### src/rtl/gate_vector_sequencer_pkg.sv
// Shared definitions for the exhaustive gate self-test sequencer:
// op encodings, FSM states and the reference reduction function.
package gate_vector_sequencer_pkg;

  localparam logic [2:0] OP_AND         = 3'd0;
  localparam logic [2:0] OP_OR          = 3'd1;
  localparam logic [2:0] OP_NAND        = 3'd2;
  localparam logic [2:0] OP_NOR         = 3'd3;
  localparam logic [2:0] OP_XOR         = 3'd4;
  localparam logic [2:0] OP_XNOR        = 3'd5;
  localparam logic [2:0] OP_ILLEGAL_MIN = 3'd6;

  typedef enum logic [2:0] {
    ST_IDLE  = 3'd0,
    ST_APPLY = 3'd1,
    ST_WAIT  = 3'd2,
    ST_CHECK = 3'd3,
    ST_DONE  = 3'd4
  } state_e;

  // Reference reduction of the low n_in bits of vec. Unused upper bits are
  // padded with ones for AND-type reductions and zeros for OR/XOR-type ones,
  // so any gate width 1..8 shares one 8-bit implementation.
  function automatic logic gate_expected(input logic [2:0] op,
                                         input logic [7:0] vec,
                                         input int         n_in);
    logic [7:0] mask;
    logic       and_v;
    logic       or_v;
    logic       xor_v;
    mask  = 8'hFF >> (8 - n_in);
    and_v = &(vec | ~mask);
    or_v  = |(vec & mask);
    xor_v = ^(vec & mask);
    case (op)
      OP_AND:  gate_expected = and_v;
      OP_OR:   gate_expected = or_v;
      OP_NAND: gate_expected = ~and_v;
      OP_NOR:  gate_expected = ~or_v;
      OP_XOR:  gate_expected = xor_v;
      OP_XNOR: gate_expected = ~xor_v;
      default: gate_expected = 1'b0;
    endcase
  endfunction

endpackage

### src/rtl/gate_ref_model.sv
// Combinational expected-value generator: reduction of the applied vector
// according to the latched op.
module gate_ref_model
  import gate_vector_sequencer_pkg::*;
#(
  parameter int N_IN = 2
) (
  input  logic [2:0]      i_op,
  input  logic [N_IN-1:0] i_vec,
  output logic            o_y_exp
);

  logic [7:0] w_vec8;

  assign w_vec8 = 8'(i_vec);

  // Expected gate output for the vector currently on the bus
  always_comb begin
    o_y_exp = 1'b0;
    o_y_exp = gate_expected(i_op, w_vec8, N_IN);
  end

endmodule

### src/rtl/gate_vector_sequencer.sv
// Exhaustive self-test sequencer for an N_IN-input combinational gate:
// applies every vector, waits SETTLE cycles, compares the gate output with
// the reference reduction and reports mismatch count, first failing vector
// and pass/fail.
module gate_vector_sequencer
  import gate_vector_sequencer_pkg::*;
#(
  parameter int N_IN   = 2,
  parameter int SETTLE = 1
) (
  input  logic            i_clk,
  input  logic            i_rst,
  input  logic            i_start,
  input  logic [2:0]      i_op,
  output logic [N_IN-1:0] o_vec,
  input  logic            i_dut_y,
  output logic            o_busy,
  output logic            o_chk_valid,
  output logic            o_chk_fail,
  output logic            o_done,
  output logic            o_pass,
  output logic [N_IN:0]   o_err_count,
  output logic [N_IN-1:0] o_first_fail
);

  localparam int              ERR_W       = N_IN + 1;
  localparam logic [N_IN-1:0] VEC_LAST    = '1;
  localparam logic [N_IN-1:0] VEC_ONE     = N_IN'(1);
  localparam logic [ERR_W-1:0] ERR_ONE    = ERR_W'(1);
  // Last value the settle counter reaches before leaving WAIT
  localparam logic [3:0]      SETTLE_LAST = (SETTLE > 0) ? 4'(SETTLE - 1) : 4'd0;

  state_e           r_state;
  logic [2:0]       r_op;
  logic [3:0]       r_cnt;
  logic [N_IN-1:0]  r_vec;
  logic             r_busy;
  logic             r_chk_valid;
  logic             r_chk_fail;
  logic             r_done;
  logic             r_pass;
  logic [ERR_W-1:0] r_err_count;
  logic [N_IN-1:0]  r_first_fail;

  logic             w_y_exp;
  logic             w_mismatch;

  gate_ref_model #(
    .N_IN (N_IN)
  ) u_ref (
    .i_op    (r_op),
    .i_vec   (r_vec),
    .o_y_exp (w_y_exp)
  );

  // dut_y only matters in CHECK; elsewhere this value is ignored
  assign w_mismatch = (i_dut_y != w_y_exp);

  // Sequencer FSM with all result registers; reset abandons any run
  always_ff @(posedge i_clk) begin
    if (i_rst) begin
      r_state      <= ST_IDLE;
      r_op         <= 3'd0;
      r_cnt        <= 4'd0;
      r_vec        <= '0;
      r_busy       <= 1'b0;
      r_chk_valid  <= 1'b0;
      r_chk_fail   <= 1'b0;
      r_done       <= 1'b0;
      r_pass       <= 1'b0;
      r_err_count  <= '0;
      r_first_fail <= '0;
    end else begin
      r_chk_valid <= 1'b0;
      r_chk_fail  <= 1'b0;
      case (r_state)
        ST_IDLE, ST_DONE: begin
          if (i_start) begin
            r_op         <= i_op;
            r_err_count  <= '0;
            r_first_fail <= '0;
            r_pass       <= 1'b0;
            r_vec        <= '0;
            if (i_op >= OP_ILLEGAL_MIN) begin
              // Illegal op: report failure at once, no vectors applied
              r_state <= ST_DONE;
              r_done  <= 1'b1;
              r_busy  <= 1'b0;
            end else begin
              r_state <= ST_APPLY;
              r_done  <= 1'b0;
              r_busy  <= 1'b1;
            end
          end
        end
        ST_APPLY: begin
          r_cnt   <= 4'd0;
          r_state <= (SETTLE > 0) ? ST_WAIT : ST_CHECK;
        end
        ST_WAIT: begin
          r_cnt <= r_cnt + 4'd1;
          if (r_cnt == SETTLE_LAST) begin
            r_state <= ST_CHECK;
          end
        end
        ST_CHECK: begin
          r_chk_valid <= 1'b1;
          r_chk_fail  <= w_mismatch;
          if (w_mismatch) begin
            r_err_count <= r_err_count + ERR_ONE;
            if (r_err_count == '0) begin
              r_first_fail <= r_vec;
            end
          end
          // Terminal test precedes increment so vec holds all-ones in DONE
          if (r_vec == VEC_LAST) begin
            r_state <= ST_DONE;
            r_done  <= 1'b1;
            r_busy  <= 1'b0;
            r_pass  <= (r_err_count == '0) && !w_mismatch;
          end else begin
            r_vec   <= r_vec + VEC_ONE;
            r_state <= ST_APPLY;
          end
        end
        default: begin
          r_state <= ST_IDLE;
        end
      endcase
    end
  end

  assign o_vec        = r_vec;
  assign o_busy       = r_busy;
  assign o_chk_valid  = r_chk_valid;
  assign o_chk_fail   = r_chk_fail;
  assign o_done       = r_done;
  assign o_pass       = r_pass;
  assign o_err_count  = r_err_count;
  assign o_first_fail = r_first_fail;

endmodule

### config.mk
export PLATFORM = ihp-sg13g2
export DESIGN_NAME = gate_vector_sequencer
export DESIGN_NICKNAME = d
export VERILOG_FILES = /design/src/rtl/gate_vector_sequencer_pkg.sv /design/src/rtl/gate_ref_model.sv /design/src/rtl/gate_vector_sequencer.sv
export SDC_FILE = /design/constraint.sdc
export NUM_CORES = 1
export LEC_CHECK = 0
export ABC_AREA = 1
export BUFFER_PORTS_ARGS = -buffer_cell sg13g2_buf_2
export CORE_MARGIN = 20
export CORE_UTILIZATION = 55
export DETAILED_ROUTE_END_ITERATION = 8
export PLACE_DENSITY = 0.79
export SLEW_MARGIN = 40
export SYNTH_ARGS = -nofsm -noshare
export SYNTH_HDL_FRONTEND = slang
export SYNTH_SLANG_ARGS = --single-unit
### constraint.sdc
create_clock -name i_clk -period 2.1 [get_ports i_clk]
set_clock_uncertainty 0.15 [all_clocks]
set_input_delay 0.21 -clock i_clk [delete_from_list [all_inputs] [get_ports i_clk]]
set_output_delay 0.21 -clock i_clk [all_outputs]
set_load 0.03 [all_outputs]
==> Word-level counts from Yosys, hierarchy flattened <==
Cells that the tools add are included.
{ "totals": {"reg_bits": 22, "in_bits": 7, "output_inout_bits": 12, "elab_cells": 83} }
{ "classes": {"add_sub_neg": 3, "magnitude_cmp": 1, "eq_ne": 17, "mux": 28, "bitwise_logic": 4, "n_reduce_logical": 19} }
{ "ops": {"columns": ["cell", "n"], "rows": [
  ["2-to-1 mux 3 bit", 6],
  ["equality test 3 x 2 -> 1 bit, second input constant", 4],
  ["!= test 2 bit, second input constant", 6],
  ["one-hot mux 3 bit (4 select lines)", 1],
  ["equality test 3 bit, second input constant", 3],
  ["logical NOT 3 bit", 3],
  ["2-to-1 mux 1 bit", 9],
  ["AND reduction 3 bit", 3],
  ["2-to-1 mux 2 bit", 4],
  ["one-hot mux 2 bit (2 select lines)", 2],
  ["one-hot mux 4 bit (2 select lines)", 1],
  ["parity 8 bit", 1],
  ["equality test 3 x 1 -> 1 bit, second input constant", 2],
  ["one-hot mux 1 bit (2 select lines)", 3],
  ["one-hot mux 1 bit (6 select lines)", 1],
  ["one-hot mux 3 bit (2 select lines)", 1],
  ["AND reduction 2 bit", 3],
  ["OR reduction 2 bit", 3],
  ["adder 4 x 1 -> 4 bit, second input constant", 1],
  ["logical NOT 4 bit", 1],
  ["inverter 1 bit", 4],
  ["AND reduction 4 bit", 1],
  ["nonzero test 2 bit", 2],
  ["adder 3 x 1 -> 3 bit, second input constant", 1],
  ["6 further kinds", 6]
]} }

==> Logic depth before layout (Yosys ltp) <==
Gate-level depths: netlist of the first run.
{ "logic_depth": {"word_depth": 8, "ltp_mapped": 13, "mapped_depth_nobuf": 13} }

==> Cells and area by module <==
A second synthesis of the first run with hierarchy kept.
{ "hier_totals": {"cells_unflattened": 148, "hier_area_um2": 2111.9} }
{ "by_module_without_submodules": {"columns": ["mod", "n_inst", "cells_per_inst", "area_per_inst_um2", "seq_area_each_um2"], "rows": [
  ["gate_vector_sequencer", 1, 133, 1975.8, 1077.8],
  ["gate_ref_model", 1, 15, 136.1, 0.0]
]} }

==> Least setup slack after synthesis of the first run <==
OpenSTA, ideal clock, no wires.
{ "synth_timing": {"path_type": "flip-flop to flip-flop", "startpoint": "register r_vec[0], in the netlist o_vec[0]", "endpoint": "register r_err_count[1], in the netlist o_err_count[1]", "setup_ns": 0.126, "t_arrival_ns": 1.001, "required_time_ns": 1.824, "setup_slack_ns": 0.823, "stages_incl_launch_ff": 10, "path_buffers": 0, "synth_period_minus_slack_ns": 1.277, "path_cell_list": "dfrbpq_1 -> a21oi_1 -> nand2_1 -> nand2_1 -> nand2_2 -> nand2_2 -> xnor2_1 -> nor2_2 -> a21oi_2 -> nor3_2"} }
{ "synth_between": {"elab_chain_len": 6, "word_cells_on_any_way": 10, "cone_classes": "eq/ne: 2; mux: 1; bitwise: 3; reduce/logical: 4"} }
{ "synth_lines": {"columns": ["item", "line_no", "rtl"], "rows": [
  ["start, declared", "gate_vector_sequencer.sv:36", "logic [N_IN-1:0] r_vec;"],
  ["start signal, assigned", "gate_vector_sequencer.sv:122", "r_vec <= r_vec + VEC_ONE;"],
  ["parity 8 bit (tied with other cells)", "gate_vector_sequencer_pkg.sv:34", "xor_v = ^(vec & mask);"],
  ["inverter 1 bit (on tied branches)", "gate_vector_sequencer_pkg.sv:41, gate_vector_sequencer_pkg.sv:38, gate_vector_sequencer_pkg.sv:39", null],
  ["one-hot mux 1 bit (6 select lines) *", "gate_vector_sequencer_pkg.sv:35", "case (op)"],
  ["!= test 1 bit *", "gate_vector_sequencer.sv:57", "assign w_mismatch = (i_dut_y != w_y_exp);"],
  ["!= test 2 bit (no line) *", null, null],
  ["AND reduction 3 bit (no line) *", null, null],
  ["end signal, assigned", "gate_vector_sequencer.sv:110", "r_err_count <= r_err_count + ERR_ONE;"],
  ["end, declared", "gate_vector_sequencer.sv:42", "logic [ERR_W-1:0] r_err_count;"]
]} }
Mark *: on every way between the ends. The rest lies on a longest branch, timed or not.
A chain may end at the register's enable or synchronous reset.

==> Worst setup path after layout of the first run <==
{ "layout_timing": {"startpoint": "register r_state[0]", "endpoint": "register r_first_fail[1], in the netlist o_first_fail[1]"} }
{ "layout_between": {"elab_chain_len": 4, "word_cells_on_any_way": 10, "cone_classes": "eq/ne: 5; mux: 1; reduce/logical: 4"} }
{ "layout_lines": {"columns": ["item", "line_no", "rtl"], "rows": [
  ["start, declared", "gate_vector_sequencer.sv:33", "state_e r_state;"],
  ["start signal, assigned", "gate_vector_sequencer.sv:98", "r_state <= (SETTLE > 0) ? ST_WAIT : ST_CHECK;"],
  ["equality test 3 bit or logical NOT 3 bit (tied branches)", "gate_vector_sequencer.sv:76", "case (r_state)"],
  ["OR reduction 2 bit", "gate_vector_sequencer.sv:76", null],
  ["!= test 2 bit (no line) or nonzero test 2 bit (tied branches)", null, null],
  ["AND reduction 4 bit (no line)", null, null],
  ["end signal, assigned", "gate_vector_sequencer.sv:112", "r_first_fail <= r_vec;"],
  ["end, declared", "gate_vector_sequencer.sv:43", "logic [N_IN-1:0] r_first_fail;"]
]} }
Several ways; a longest one is shown, not always the timed one.

==> metrics.txt, run 1 <==
# TYPE chip_impl_metric gauge
chip_impl_info{name="status",value="complete, no violations"} 1
chip_impl_metric{name="hold_depth",unit=""} 3
chip_impl_metric{name="synth_compound_gate_area_share",unit=""} 0.124
chip_impl_metric{name="post_cts_resize_count",unit=""} 0
chip_impl_metric{name="drc_errors",unit=""} 0
chip_impl_metric{name="syn_inst",unit=""} 145
chip_impl_metric{name="grt_antenna_before_repair",unit=""} 0
chip_impl_metric{name="synth_xor_xnor_area_share",unit=""} 0.0136
chip_impl_metric{name="clk-insertion-delay-late",unit="ns"} 0.20
chip_impl_metric{name="cts.sinks",unit=""} 22
chip_impl_info{name="dominantRegCellSynth",value="sg13g2_dfrbpq_1"} 1
chip_impl_metric{name="netlist_area",unit="um2"} 2130
chip_impl_info{name="netlist_top_cells_count",value="sg13g2_dfrbpq_1, sg13g2_nand2_1, sg13g2_inv_1"} 1
chip_impl_metric{name="post_dr_vias_cell",unit=""} 5.18
chip_impl_metric{name="cts.reportedPaths.clkPinSlew",unit="ns"} 0.07
chip_impl_metric{name="numCtsBuffers",unit=""} 5
chip_impl_info{name="rsz0062_at_grt",value="false"} 1
chip_impl_metric{name="synth.mux.area_fraction",unit=""} 0
chip_impl_metric{name="drt_pass1_iterations",unit=""} 4
chip_impl_info{name="synthMostInstantiatedCell",value="sg13g2_dfrbpq_1"} 1
chip_impl_metric{name="global_route.usage.total",unit=""} 0.0506
chip_impl_metric{name="synth.ff_latch_count",unit=""} 22
chip_impl_metric{name="syn_area_per_cell",unit="um2"} 14.7
chip_impl_metric{name="drv_slew",unit=""} 0
chip_impl_info{name="rr_endpoint",value="o_first_fail[1]"} 1
chip_impl_metric{name="rows",unit=""} 15
chip_impl_metric{name="max_fanout_violation_count",unit=""} 0
chip_impl_info{name="largest_family_of_logic_cells_by_synthesized_area",value="simple AND/OR/NAND/NOR gates"} 1
chip_impl_metric{name="vias",unit=""} 1005
chip_impl_metric{name="place.gp.congestion",unit=""} 0.473
chip_impl_info{name="setup.worst_path.class",value="register to register"} 1
chip_impl_info{name="synthTopCellsByArea",value="sg13g2_dfrbpq_1, sg13g2_a21oi_1, sg13g2_nand2_1"} 1
chip_impl_metric{name="synth_seq_area_share",unit=""} 0.506
chip_impl_metric{name="r2r_slack",unit="ns"} 0.69
chip_impl_metric{name="synth_largest_type_area_fraction",unit=""} 0.506
chip_impl_metric{name="post-route-util",unit=""} 0.721
chip_impl_metric{name="via_count_of_the_first_global_routing_pass",unit=""} 1066
chip_impl_metric{name="area.growth.synth_to_final",unit="%"} 18.8
chip_impl_metric{name="worst-path-max-fanout",unit=""} 8
chip_impl_metric{name="maximum_clock_frequency",unit="GHz"} 0.709
chip_impl_metric{name="worst_ir_drop_vdd",unit="uV"} 3300
chip_impl_metric{name="cp_data_required_time",unit="ns"} 2.04
chip_impl_metric{name="drive_gt1_frac",unit=""} 0.201
chip_impl_metric{name="grt_start_max_net_pins",unit=""} 9
chip_impl_metric{name="die_w",unit="um"} 102
chip_impl_info{name="cts_tree",value="done"} 1
chip_impl_metric{name="floorplan.tapcells",unit=""} 0
chip_impl_metric{name="yosys.area_share.simple",unit=""} 0.287
chip_impl_info{name="hp-class",value="primary input to register"} 1
chip_impl_metric{name="final_routed_wirelength",unit="mm"} 3.51
chip_impl_metric{name="powerDensity",unit="nW/um2"} 360
chip_impl_metric{name="dr.first_iter.drc_count",unit=""} 50
chip_impl_info{name="holdPathEnd",value="r_op[2]"} 1
chip_impl_metric{name="area_of_the_die",unit="um2"} 10500
chip_impl_info{name="category_of_the_worst_setup_path_capture_point",value="register"} 1
chip_impl_metric{name="number_of_warnings_reported_in_the_yosys_synthesis_log",unit=""} 1
chip_impl_metric{name="final_worst_path_cycle_share",unit=""} 0.672
chip_impl_metric{name="post_layout_minimum_cycle_time",unit="ns"} 1.41
chip_impl_metric{name="overall_overflow_remaining_after_global_route",unit=""} 0
chip_impl_metric{name="detailed_place_hpwl",unit="mm"} 2.77
chip_impl_metric{name="max_slew.worst_pin.slew",unit="ns"} 0.186
chip_impl_info{name="hp-start",value="i_op[2]"} 1
chip_impl_metric{name="leakagePower",unit="nW"} 70.8
chip_impl_metric{name="ant_nets_after_route",unit=""} 0
chip_impl_metric{name="bufs_on_longest_clock_path",unit=""} 2
chip_impl_metric{name="clock_tree.htree_level_count",unit=""} 2
chip_impl_metric{name="ff2ff_path_depth",unit=""} 7
chip_impl_metric{name="number_of_buffers_inserted_by_port_buffering",unit=""} 18
chip_impl_metric{name="timing.max_slew.rel_slack",unit=""} 0.926
chip_impl_metric{name="core_region_area",unit="um2"} 3510
chip_impl_metric{name="die_h",unit="um"} 102
chip_impl_metric{name="fillers",unit=""} 182
chip_impl_metric{name="finalSetupViolations",unit=""} 0
chip_impl_metric{name="synth_cell_types",unit=""} 26
chip_impl_metric{name="critical_path_arrival",unit="ns"} 1.35
chip_impl_metric{name="pin_count",unit=""} 19
chip_impl_metric{name="antenna_cells",unit=""} 0
chip_impl_info{name="cts_root_buf",value="sg13g2_buf_2"} 1
chip_impl_metric{name="start_util",unit=""} 0.607
chip_impl_info{name="regToRegStartpoint",value="r_state[0]"} 1
chip_impl_metric{name="fin_setup_tns",unit="ns"} 0
chip_impl_metric{name="hold_viol_final",unit=""} 0
chip_impl_metric{name="design.final.nets",unit=""} 201
chip_impl_metric{name="max_cap_viol_count",unit=""} 0
chip_impl_metric{name="routedWlPerCell",unit="um"} 18.1
chip_impl_metric{name="grt_first_pass_wirelength",unit="mm"} 5.93
chip_impl_info{name="setup.worst_path.start_class",value="register"} 1
chip_impl_info{name="yosys.area.top_type",value="sg13g2_dfrbpq_1"} 1
how the worst max path moves through the flow:
stage / startpoint / cells after the start / end
floorplan: o_vec[0] / 9 / o_err_count[1]
global placement: o_vec[0] / 11 / o_err_count[1]
detailed placement: r_state[1] / 8 / r_state[0]
CTS: r_state[1] / 8 / r_state[0]
global route: r_state[0] / 7 / o_err_count[2]
finish: r_state[0] / 7 / o_first_fail[1]
per-stage QoR:
stage                     hold slack (ns)  instances  power, mW  worst slack, ns  instance area, um2
after detailed placement            0.135        186      0.779            0.718                2460
after global placement              0.131        186      0.774            0.797                2460
after global routing               0.0104        194      0.948            0.526                2530
after CTS                         0.00887        193      0.911            0.691                2510
after floorplan                     0.112        166      0.737            0.823                2280
final                              0.0190        194      0.910            0.690                2530
layout make-up:
| type | instances | area (um2) | share of cell area |
|---|---|---|---|
| Clock inverter | 2 | 10.9 | 0.00430 |
| Multi-Input combinational cell | 99 | 905 | 0.358 |
| Clock buffer | 5 | 45.4 | 0.0179 |
| Tie cell | 22 | 160 | 0.0631 |
| Sequential cell | 22 | 1080 | 0.426 |
| Timing Repair Buffer | 23 | 209 | 0.0824 |
| Inverter | 21 | 123 | 0.0487 |
state kept, by name (all words and copies together), names as in the netlist:
name	flops
r_state	3
o_chk_fail	1
o_err_count	3
o_chk_valid	1
o_busy	1
o_first_fail	2
r_cnt	4
r_op	3
o_vec	2
o_pass	1
o_done	1
worst max-delay path: stages, from the launching register on:
cell and delay (ns):
sg13g2_dfrbpq_1 0.22, sg13g2_nand2_1 0.08, sg13g2_nor2_1 0.16, sg13g2_buf_1 0.20, sg13g2_inv_1 0.13, sg13g2_nand2_1 0.12, sg13g2_nand4_1 0.14, sg13g2_nor2b_1 0.10
power breakdown:
part           internal (mW)  switching [mW]
clock                 0.0504          0.0880
combinational         0.0534          0.0984
sequential             0.605          0.0146
repair_timing:
action / in CTS / in global routing
hold buffers: 0 / 1
endpoints found under the hold margin: 0 / 1
setup endpoints to repair: 0 / 0
setup buffers: 0 / 0
routing by layer:
| layer | vias to the layer above | track usage | wire (um) | part of all wire |
|---|---|---|---|---|
| Metal1 | 561 | - | - | - |
| Metal2 | 437 | 0.133 | 1950 | 0.56 |
| Metal3 | 7 | 0.0769 | 1500 | 0.43 |
| Metal4 | 0 | 0 | 60 | 0.017 |
| Metal5 | - | 0 | 0 | 0 |
cells in the final DEF (no fill, tap or decap):
master                instances
sg13g2_a21o_1                 1
sg13g2_a21oi_1               16
sg13g2_a21oi_2                1
sg13g2_a22oi_1                1
sg13g2_and3_1                 1
sg13g2_buf_1                  4
sg13g2_buf_2                 23
sg13g2_dfrbpq_1              22
sg13g2_dlygate4sd3_1          1
sg13g2_inv_1                 20
sg13g2_inv_2                  2
sg13g2_inv_4                  1
sg13g2_nand2_1               20
sg13g2_nand2_2                8
sg13g2_nand2b_1               1
sg13g2_nand3_1               11
sg13g2_nand3b_1               1
sg13g2_nand4_1                3
sg13g2_nor2_1                10
sg13g2_nor2_2                 3
sg13g2_nor2b_1                4
sg13g2_nor3_1                 5
sg13g2_nor3_2                 1
sg13g2_o21ai_1                9
sg13g2_or2_1                  1
sg13g2_tiehi                 22
sg13g2_xnor2_1                2
logic make-up after synthesis:
family                 count (synthesis)
AO/OA/AOI/OAI                         28
XOR/XNOR                               2
buffers and inverters                 23
flip-flops                            22
other                                  1
AND/OR/NAND/NOR                       69
Note: power is estimated with default switching activity, not from simulation.
==> inputs of run 2 (changes only) <==
==> constraint.sdc (replaced) <==
create_clock -name i_clk -period 1.3 [get_ports i_clk]
set_clock_uncertainty 0.15 [all_clocks]
set_input_delay 0.13 -clock i_clk [delete_from_list [all_inputs] [get_ports i_clk]]
set_output_delay 0.13 -clock i_clk [all_outputs]
set_load 0.03 [all_outputs]
==> run 2 against run 1 <==
Net effect:
- final cell count is 6.2% higher
- register-to-register slack worse by 0.69 ns
- non-clock buffer count is 12 higher
- fmax is 8.6% higher
- worst hold slack better by 0.045 ns
- setup slack worse by 0.69 ns
- core utilization is 3.8 points higher
- largest cell class unchanged
- critical endpoint is now o_err_count[1]
- combinational power is 80% higher
- sequential cell count stayed put
- sequential power is 61% higher
- design area is 5.3% higher
- die area stayed put
==> metrics.txt, run 2 (synthesis gave the netlist of run 1 again) <==
# TYPE chip_impl_metric gauge
chip_impl_info{name="setup.worst_path.class",value="register to register"} 1
chip_impl_metric{name="post_route_cell_area",unit="um2"} 2670
chip_impl_info{name="rsz0062_at_grt",value="true"} 1
chip_impl_metric{name="core_region_area",unit="um2"} 3510
chip_impl_metric{name="cts.reportedPaths.clkPinSlew",unit="ns"} 0.07
chip_impl_metric{name="final_worst_path_cycle_share",unit=""} 0.999
chip_impl_metric{name="numCtsBuffers",unit=""} 5
chip_impl_info{name="timing.critical_path.slowest_stage_cell",value="sg13g2_dfrbpq_2"} 1
chip_impl_metric{name="netSwitchingFraction",unit=""} 0.223
chip_impl_metric{name="grt_first_pass_wirelength",unit="mm"} 6.06
chip_impl_metric{name="worst_slack_after_detailed_placement",unit="ns"} -0.0173
chip_impl_metric{name="post_layout_minimum_cycle_time",unit="ns"} 1.30
chip_impl_metric{name="timing.max_slew.rel_slack",unit=""} 0.905
chip_impl_metric{name="part_of_the_total_power_dissipated_in_combinational_logic",unit=""} 0.182
chip_impl_info{name="most_common_cell_after_layout_fill_and_taps_aside",value="sg13g2_buf_2"} 1
chip_impl_metric{name="design.final.nets",unit=""} 213
chip_impl_metric{name="final_routed_wirelength",unit="mm"} 3.88
chip_impl_metric{name="pwr-share-seq",unit=""} 0.670
chip_impl_metric{name="floorplan.tapcells",unit=""} 0
chip_impl_metric{name="clk-insertion-delay-late",unit="ns"} 0.20
chip_impl_metric{name="multi_input_comb_area",unit="um2"} 922
chip_impl_metric{name="power.net_switching",unit="uW"} 334
chip_impl_info{name="path_delay_family",value="simple AND/OR/NAND/NOR gates"} 1
chip_impl_metric{name="start_util",unit=""} 0.607
chip_impl_metric{name="max_cap_viol_count",unit=""} 0
chip_impl_info{name="category_of_the_worst_setup_path_capture_point",value="register"} 1
chip_impl_metric{name="drv_slew",unit=""} 0
chip_impl_metric{name="global_route.usage.total",unit=""} 0.0525
chip_impl_info{name="cp_cell_sequence",value="inv_4, nand2_2, nand2_2, nand2_2, nand2_2, nand2_2, nand2_2, xnor2_1, nor2_2, a21oi_2, nor3_2"} 1
chip_impl_metric{name="die_h",unit="um"} 102
chip_impl_metric{name="overall_overflow_remaining_after_global_route",unit=""} 0
chip_impl_metric{name="fillers",unit=""} 174
chip_impl_metric{name="layout_setup_ws",unit="ns"} 0.00111
chip_impl_metric{name="drc_errors",unit=""} 0
chip_impl_info{name="setup.worst_path.start_class",value="register"} 1
chip_impl_metric{name="bufs_on_longest_clock_path",unit=""} 2
chip_impl_metric{name="grt_start_max_net_pins",unit=""} 9
chip_impl_metric{name="worst-path-buf-inv",unit=""} 1
chip_impl_info{name="register_with_the_most_flip_flops",value="r_cnt"} 1
chip_impl_metric{name="rows",unit=""} 15
chip_impl_metric{name="finalSetupViolations",unit=""} 0
chip_impl_metric{name="cts.sinks",unit=""} 22
chip_impl_metric{name="max_slew.worst_pin.slew",unit="ns"} 0.238
chip_impl_metric{name="critical_path_arrival",unit="ns"} 1.23
chip_impl_metric{name="clockPowerShare",unit=""} 0.148
chip_impl_metric{name="drt_pass1_iterations",unit=""} 4
chip_impl_metric{name="internal-power",unit="mW"} 1.16
chip_impl_metric{name="cp_data_required_time",unit="ns"} 1.23
chip_impl_metric{name="pin_count",unit=""} 19
chip_impl_metric{name="antenna_cells",unit=""} 0
chip_impl_metric{name="post_dr_vias_cell",unit=""} 5.36
chip_impl_metric{name="hold_viol_final",unit=""} 0
chip_impl_info{name="cts_root_buf",value="sg13g2_buf_2"} 1
chip_impl_metric{name="clock_tree.htree_level_count",unit=""} 2
chip_impl_metric{name="post-layout-total-power",unit="mW"} 1.50
chip_impl_metric{name="final.hold.worst_slack",unit="ns"} 0.0638
chip_impl_metric{name="area_of_the_die",unit="um2"} 10500
chip_impl_metric{name="maximum_clock_frequency",unit="GHz"} 0.770
chip_impl_metric{name="area.growth.synth_to_final",unit="%"} 25.1
chip_impl_metric{name="largest_register_ffs",unit=""} 4
chip_impl_metric{name="grt_antenna_before_repair",unit=""} 0
chip_impl_metric{name="ant_nets_after_route",unit=""} 0
chip_impl_metric{name="die_w",unit="um"} 102
chip_impl_info{name="mostFrequentLayoutCells",value="sg13g2_buf_2, sg13g2_tiehi, sg13g2_inv_1, sg13g2_dfrbpq_1, sg13g2_nand2_1"} 1
chip_impl_metric{name="slowest_delay",unit="ns"} 0.25
chip_impl_metric{name="via_count_of_the_first_global_routing_pass",unit=""} 1057
chip_impl_info{name="hp-class",value="primary input to register"} 1
chip_impl_metric{name="drive_gt1_frac",unit=""} 0.218
chip_impl_metric{name="place.gp.congestion",unit=""} 0.490
chip_impl_metric{name="worst-path-max-fanout",unit=""} 6
chip_impl_metric{name="detailed_place.area",unit="um2"} 2470
chip_impl_metric{name="max_fanout_violation_count",unit=""} 0
chip_impl_metric{name="number_of_buffers_inserted_by_port_buffering",unit=""} 18
chip_impl_metric{name="vias",unit=""} 1104
chip_impl_metric{name="leakagePower",unit="nW"} 64.1
chip_impl_metric{name="fin_setup_tns",unit="ns"} 0
chip_impl_info{name="status",value="complete, no violations"} 1
chip_impl_metric{name="regArea",unit="um2"} 1080
chip_impl_metric{name="routedWlPerCell",unit="um"} 18.8
chip_impl_metric{name="detailed_place_hpwl",unit="mm"} 3.04
chip_impl_metric{name="worst_ir_drop_vdd",unit="uV"} 5810
chip_impl_metric{name="powerDensity",unit="nW/um2"} 561
chip_impl_info{name="cts_tree",value="done"} 1
chip_impl_metric{name="dr.first_iter.drc_count",unit=""} 82
chip_impl_info{name="cp_common_cell",value="sg13g2_nand2_2"} 1
## run 2: cell count changes in the layout (fill, tap and decap cells not counted)
| cell | before | now |
|---|---|---|
| sg13g2_a21oi_1 | 16 | 15 |
| sg13g2_a21oi_2 | 1 | 2 |
| sg13g2_buf_1 | 4 | 13 |
| sg13g2_dfrbpq_1 | 22 | 20 |
| sg13g2_dfrbpq_2 | 0 | 2 |
| sg13g2_dlygate4sd3_1 | 1 | 4 |
| sg13g2_nand2_1 | 20 | 17 |
| sg13g2_nand2_2 | 8 | 11 |
## run 2: timing repair
item | CTS | global route
setup buffers | 0 | 7
setup endpoints to repair | 5 | 6
hold endpoints to repair | 6 | 0
gates resized for setup | 2 | 4
hold buffers | 4 | 0
pin swaps | 0 | 7
## run 2: worst paths after layout
kind                            startpoint  slack (ns)             end  cells after the start
worst max-delay path              o_vec[0]       0.001  o_err_count[1]                     11
worst min-delay path               i_start        0.06          o_done                      4
worst max register to register    o_vec[0]       0.001  o_err_count[1]                     11
worst min register to register    r_cnt[3]        0.15        r_cnt[3]                      1
## run 2: stage by stage
| step | utilization | instances |
|---|---|---|
| after floorplan | - | 166 |
| after global placement | 0.704 | 188 |
| after detailed placement | 0.704 | 188 |
| after CTS | 0.740 | 199 |
| after global routing | 0.759 | 206 |
| final | 0.759 | 206 |
## run 2: cell type report
type / count / area share
multi-input cells: 99 / 0.346
clock inverters: 2 / 0.00408
flip-flops and latches: 22 / 0.406
repair buffers: 35 / 0.121
clock buffers: 5 / 0.0170
inverters: 21 / 0.0463
tie cells: 22 / 0.0599
## run 2: layer usage
metal	part of all wire	wire length, um	track usage
Metal5	0.0031	12	0
Metal3	0.42	1620	0.0769
Metal4	0.030	115	0
Metal2	0.55	2130	0.142
## run 2: power by group through the flow
stage          registers (mW)  logic, mW  clock network (mW)
2_1_floorplan            1.04      0.156                   0
3_3_place_gp             1.02      0.235                   0
3_5_place_dp             1.02      0.243                   0
4_1_cts                  1.00      0.251               0.227
5_1_grt                  1.00      0.302               0.259
6_report                 1.00      0.273               0.221
## run 2: worst reg2reg max path, stage by stage (launching register included)
cell	delay (ns)
sg13g2_dfrbpq_2	0.25
sg13g2_inv_4	0.04
sg13g2_nand2_2	0.05
sg13g2_nand2_2	0.06
sg13g2_nand2_2	0.05
sg13g2_nand2_2	0.05
sg13g2_nand2_2	0.05
sg13g2_nand2_2	0.07
sg13g2_xnor2_1	0.16
sg13g2_nor2_2	0.10
sg13g2_a21oi_2	0.07
sg13g2_nor3_2	0.08
==> inputs of run 3 (changes only) <==
--- a/config.mk
+++ b/config.mk
@@ -7,10 +7,14 @@
 export LEC_CHECK = 0
 export ABC_AREA = 1
 export BUFFER_PORTS_ARGS = -buffer_cell sg13g2_buf_2
+export CAP_MARGIN = 20
+export CELL_PAD_IN_SITES_DETAIL_PLACEMENT = 0
+export CELL_PAD_IN_SITES_GLOBAL_PLACEMENT = 1
 export CORE_MARGIN = 20
-export CORE_UTILIZATION = 55
+export CORE_UTILIZATION = 44
 export DETAILED_ROUTE_END_ITERATION = 8
-export PLACE_DENSITY = 0.79
+export MAX_ROUTING_LAYER = Metal4
+export PLACE_DENSITY_LB_ADDON = 0.1
 export SLEW_MARGIN = 40
 export SYNTH_ARGS = -nofsm -noshare
 export SYNTH_HDL_FRONTEND = slang
==> run 3 against run 2 <==
Net effect:
- sequential power about the same
- via count shrank 4.0%
- register-to-register slack barely moved
- worst hold slack gained 0.025 ns
- critical endpoint unchanged
==> metrics.txt, run 3 (synthesis gave the netlist of run 1 again) <==
# TYPE chip_impl_metric gauge
chip_impl_metric{name="final_worst_path_cycle_share",unit=""} 0.990
chip_impl_metric{name="post_dr_vias_cell",unit=""} 5.20
chip_impl_metric{name="routedWlPerCell",unit="um"} 18.6
chip_impl_metric{name="drive_gt1_frac",unit=""} 0.221
chip_impl_metric{name="maximum_clock_frequency",unit="GHz"} 0.777
chip_impl_metric{name="leakagePower",unit="nW"} 118
chip_impl_metric{name="max_cap_viol_count",unit=""} 0
chip_impl_info{name="timing.critical_path.slowest_stage_cell",value="sg13g2_dfrbpq_2"} 1
chip_impl_metric{name="die_h",unit="um"} 110
chip_impl_metric{name="vias",unit=""} 1060
chip_impl_info{name="status",value="complete, no violations"} 1
chip_impl_metric{name="finalSetupViolations",unit=""} 0
chip_impl_metric{name="clock_tree.htree_level_count",unit=""} 2
chip_impl_metric{name="regArea",unit="um2"} 1080
chip_impl_metric{name="post_layout_nonfiller_instances",unit=""} 204
chip_impl_metric{name="dr.first_iter.drc_count",unit=""} 63
chip_impl_metric{name="final.hold.worst_slack",unit="ns"} 0.0884
chip_impl_metric{name="numCtsBuffers",unit=""} 5
chip_impl_metric{name="antenna_cells",unit=""} 0
chip_impl_metric{name="core_region_area",unit="um2"} 4440
chip_impl_metric{name="final_routed_wirelength",unit="mm"} 3.79
chip_impl_info{name="mostFrequentLayoutCells",value="sg13g2_buf_2, sg13g2_tiehi, sg13g2_inv_1, sg13g2_dfrbpq_1, sg13g2_nand2_1"} 1
chip_impl_metric{name="timing.max_slew.rel_slack",unit=""} 0.921
chip_impl_metric{name="max_slew.worst_pin.slew",unit="ns"} 0.199
chip_impl_metric{name="slowest_delay",unit="ns"} 0.22
chip_impl_info{name="cts_tree",value="done"} 1
chip_impl_metric{name="metal3_length",unit="mm"} 1.62
chip_impl_metric{name="via_count_of_the_first_global_routing_pass",unit=""} 1064
chip_impl_metric{name="clk-insertion-delay-late",unit="ns"} 0.20
chip_impl_info{name="hp-class",value="primary input to register"} 1
chip_impl_info{name="most_common_cell_after_layout_fill_and_taps_aside",value="sg13g2_buf_2"} 1
chip_impl_info{name="cp_cell_sequence",value="inv_2, nand2_2, nand2_2, nand3_1, nand2_2, nand2_2, xnor2_1, nor2_2, a21oi_2, nor3_2"} 1
chip_impl_metric{name="metal2_length",unit="mm"} 2.08
chip_impl_metric{name="hold_viol_final",unit=""} 0
chip_impl_metric{name="max_fanout_violation_count",unit=""} 0
chip_impl_metric{name="cts.sinks",unit=""} 22
chip_impl_metric{name="grt_first_pass_wirelength",unit="mm"} 6.11
chip_impl_metric{name="critical_path_arrival",unit="ns"} 1.21
chip_impl_metric{name="drc_errors",unit=""} 0
chip_impl_metric{name="largest_register_ffs",unit=""} 4
chip_impl_metric{name="area.growth.synth_to_final",unit="%"} 24.3
chip_impl_metric{name="worst_ir_drop_vdd",unit="uV"} 6840
chip_impl_metric{name="die_w",unit="um"} 110
chip_impl_metric{name="placed_cell_count",unit=""} 189
chip_impl_metric{name="detailed_place_hpwl",unit="mm"} 2.98
chip_impl_metric{name="floorplan.tapcells",unit=""} 0
chip_impl_info{name="register_with_the_most_flip_flops",value="r_cnt"} 1
chip_impl_metric{name="overall_overflow_remaining_after_global_route",unit=""} 0
chip_impl_metric{name="post_layout_minimum_cycle_time",unit="ns"} 1.29
chip_impl_info{name="rsz0062_at_grt",value="true"} 1
chip_impl_info{name="setup.worst_path.start_class",value="register"} 1
chip_impl_info{name="path_delay_family",value="simple AND/OR/NAND/NOR gates"} 1
chip_impl_metric{name="pin_count",unit=""} 19
chip_impl_metric{name="ant_nets_after_route",unit=""} 0
chip_impl_metric{name="grt_antenna_before_repair",unit=""} 0
chip_impl_info{name="category_of_the_worst_setup_path_capture_point",value="register"} 1
chip_impl_info{name="cts_root_buf",value="sg13g2_buf_2"} 1
chip_impl_metric{name="bufs_on_longest_clock_path",unit=""} 2
chip_impl_metric{name="worst-path-max-fanout",unit=""} 6
chip_impl_metric{name="post-route-util",unit=""} 0.596
chip_impl_metric{name="design.final.nets",unit=""} 211
chip_impl_info{name="highest_layer",value="Metal4"} 1
chip_impl_metric{name="multi_input_comb_area",unit="um2"} 916
chip_impl_info{name="setup.worst_path.class",value="register to register"} 1
chip_impl_metric{name="worst-path-buf-inv",unit=""} 1
chip_impl_metric{name="area_of_the_die",unit="um2"} 12000
chip_impl_metric{name="place.gp.congestion",unit=""} 0.580
chip_impl_metric{name="rows",unit=""} 17
chip_impl_metric{name="start_util",unit=""} 0.480
chip_impl_metric{name="fillers",unit=""} 272
chip_impl_metric{name="drt_pass1_iterations",unit=""} 4
chip_impl_metric{name="global_route.usage.total",unit=""} 0.0632
chip_impl_metric{name="number_of_buffers_inserted_by_port_buffering",unit=""} 18
chip_impl_metric{name="cp_data_required_time",unit="ns"} 1.22
chip_impl_metric{name="grt_start_max_net_pins",unit=""} 9
chip_impl_info{name="cp_common_cell",value="sg13g2_nand2_2"} 1
chip_impl_metric{name="metal4_length",unit="um"} 92
chip_impl_metric{name="drv_slew",unit=""} 0
chip_impl_metric{name="cts.reportedPaths.clkPinSlew",unit="ns"} 0.07
chip_impl_metric{name="powerDensity",unit="nW/um2"} 564
==> run 3: changes by cell type in the layout (fill, tap and decap cells not counted) <==
cell	before	now
sg13g2_buf_2	23	24
sg13g2_buf_1	13	10
sg13g2_a21oi_1	15	16
sg13g2_a21oi_2	2	1
==> run 3: final timing paths <==
check | slack (ns) | depth (start not counted) | to | from
worst min register to register | 0.16 | 1 | r_cnt[3] | r_cnt[3]
worst max-delay path | 0.01 | 10 | o_err_count[1] | o_vec[1]
worst min-delay path | 0.09 | 5 | o_busy | i_start
worst max register to register | 0.01 | 10 | o_err_count[1] | o_vec[1]
==> run 3: stage by stage <==
stage / setup slack [ns] / power [mW] / cell area [um2] / setup TNS (ns)
after floorplan: 0.0230 / 1.19 / 2280 / 0
after global placement: 0.0599 / 1.26 / 2480 / 0
after detailed placement: -0.00861 / 1.26 / 2480 / -0.00861
after CTS: 0.00502 / 1.48 / 2610 / 0
after global routing: -0.0930 / 1.55 / 2650 / -0.317
final: 0.0135 / 1.49 / 2650 / 0
==> run 3: area by class of cell <==
type,instances,area share
clock inverters,2,0.00411
flip-flops and latches,22,0.408
inverters,21,0.0466
clock buffers,5,0.0171
tie cells,22,0.0603
multi-input cells,99,0.346
repair buffers,33,0.117
==> run 3: metal layers <==
layer	vias up	track usage
Metal4	0	0
Metal5	-	-
Metal3	22	0.0697
Metal2	455	0.118
Metal1	583	-
==> run 3: worst min-delay path, cell delays in order <==
cell,delay (ns)
sg13g2_buf_2,0.06
sg13g2_inv_1,0.07
sg13g2_nor2_1,0.07
sg13g2_a21oi_1,0.05
sg13g2_nor2_1,0.03
==> run 3: where the power goes <==
part / internal [mW] / total (mW) / switching, mW
combinational: 0.0997 / 0.264 / 0.165
clock: 0.0817 / 0.227 / 0.145
sequential: 0.977 / 1.00 / 0.0234
total: 1.16 / 1.49 / 0.334
==> run 3: repair_timing <==
| action | 4_1_cts | 5_1_grt |
|---|---|---|
| resized for setup | 2 | 4 |
| hold buffers | 4 | 0 |
| setup buffers | 0 | 4 |
| setup endpoints to repair | 4 | 6 |
| pin swaps | 0 | 6 |
| hold endpoints to repair | 6 | 0 |
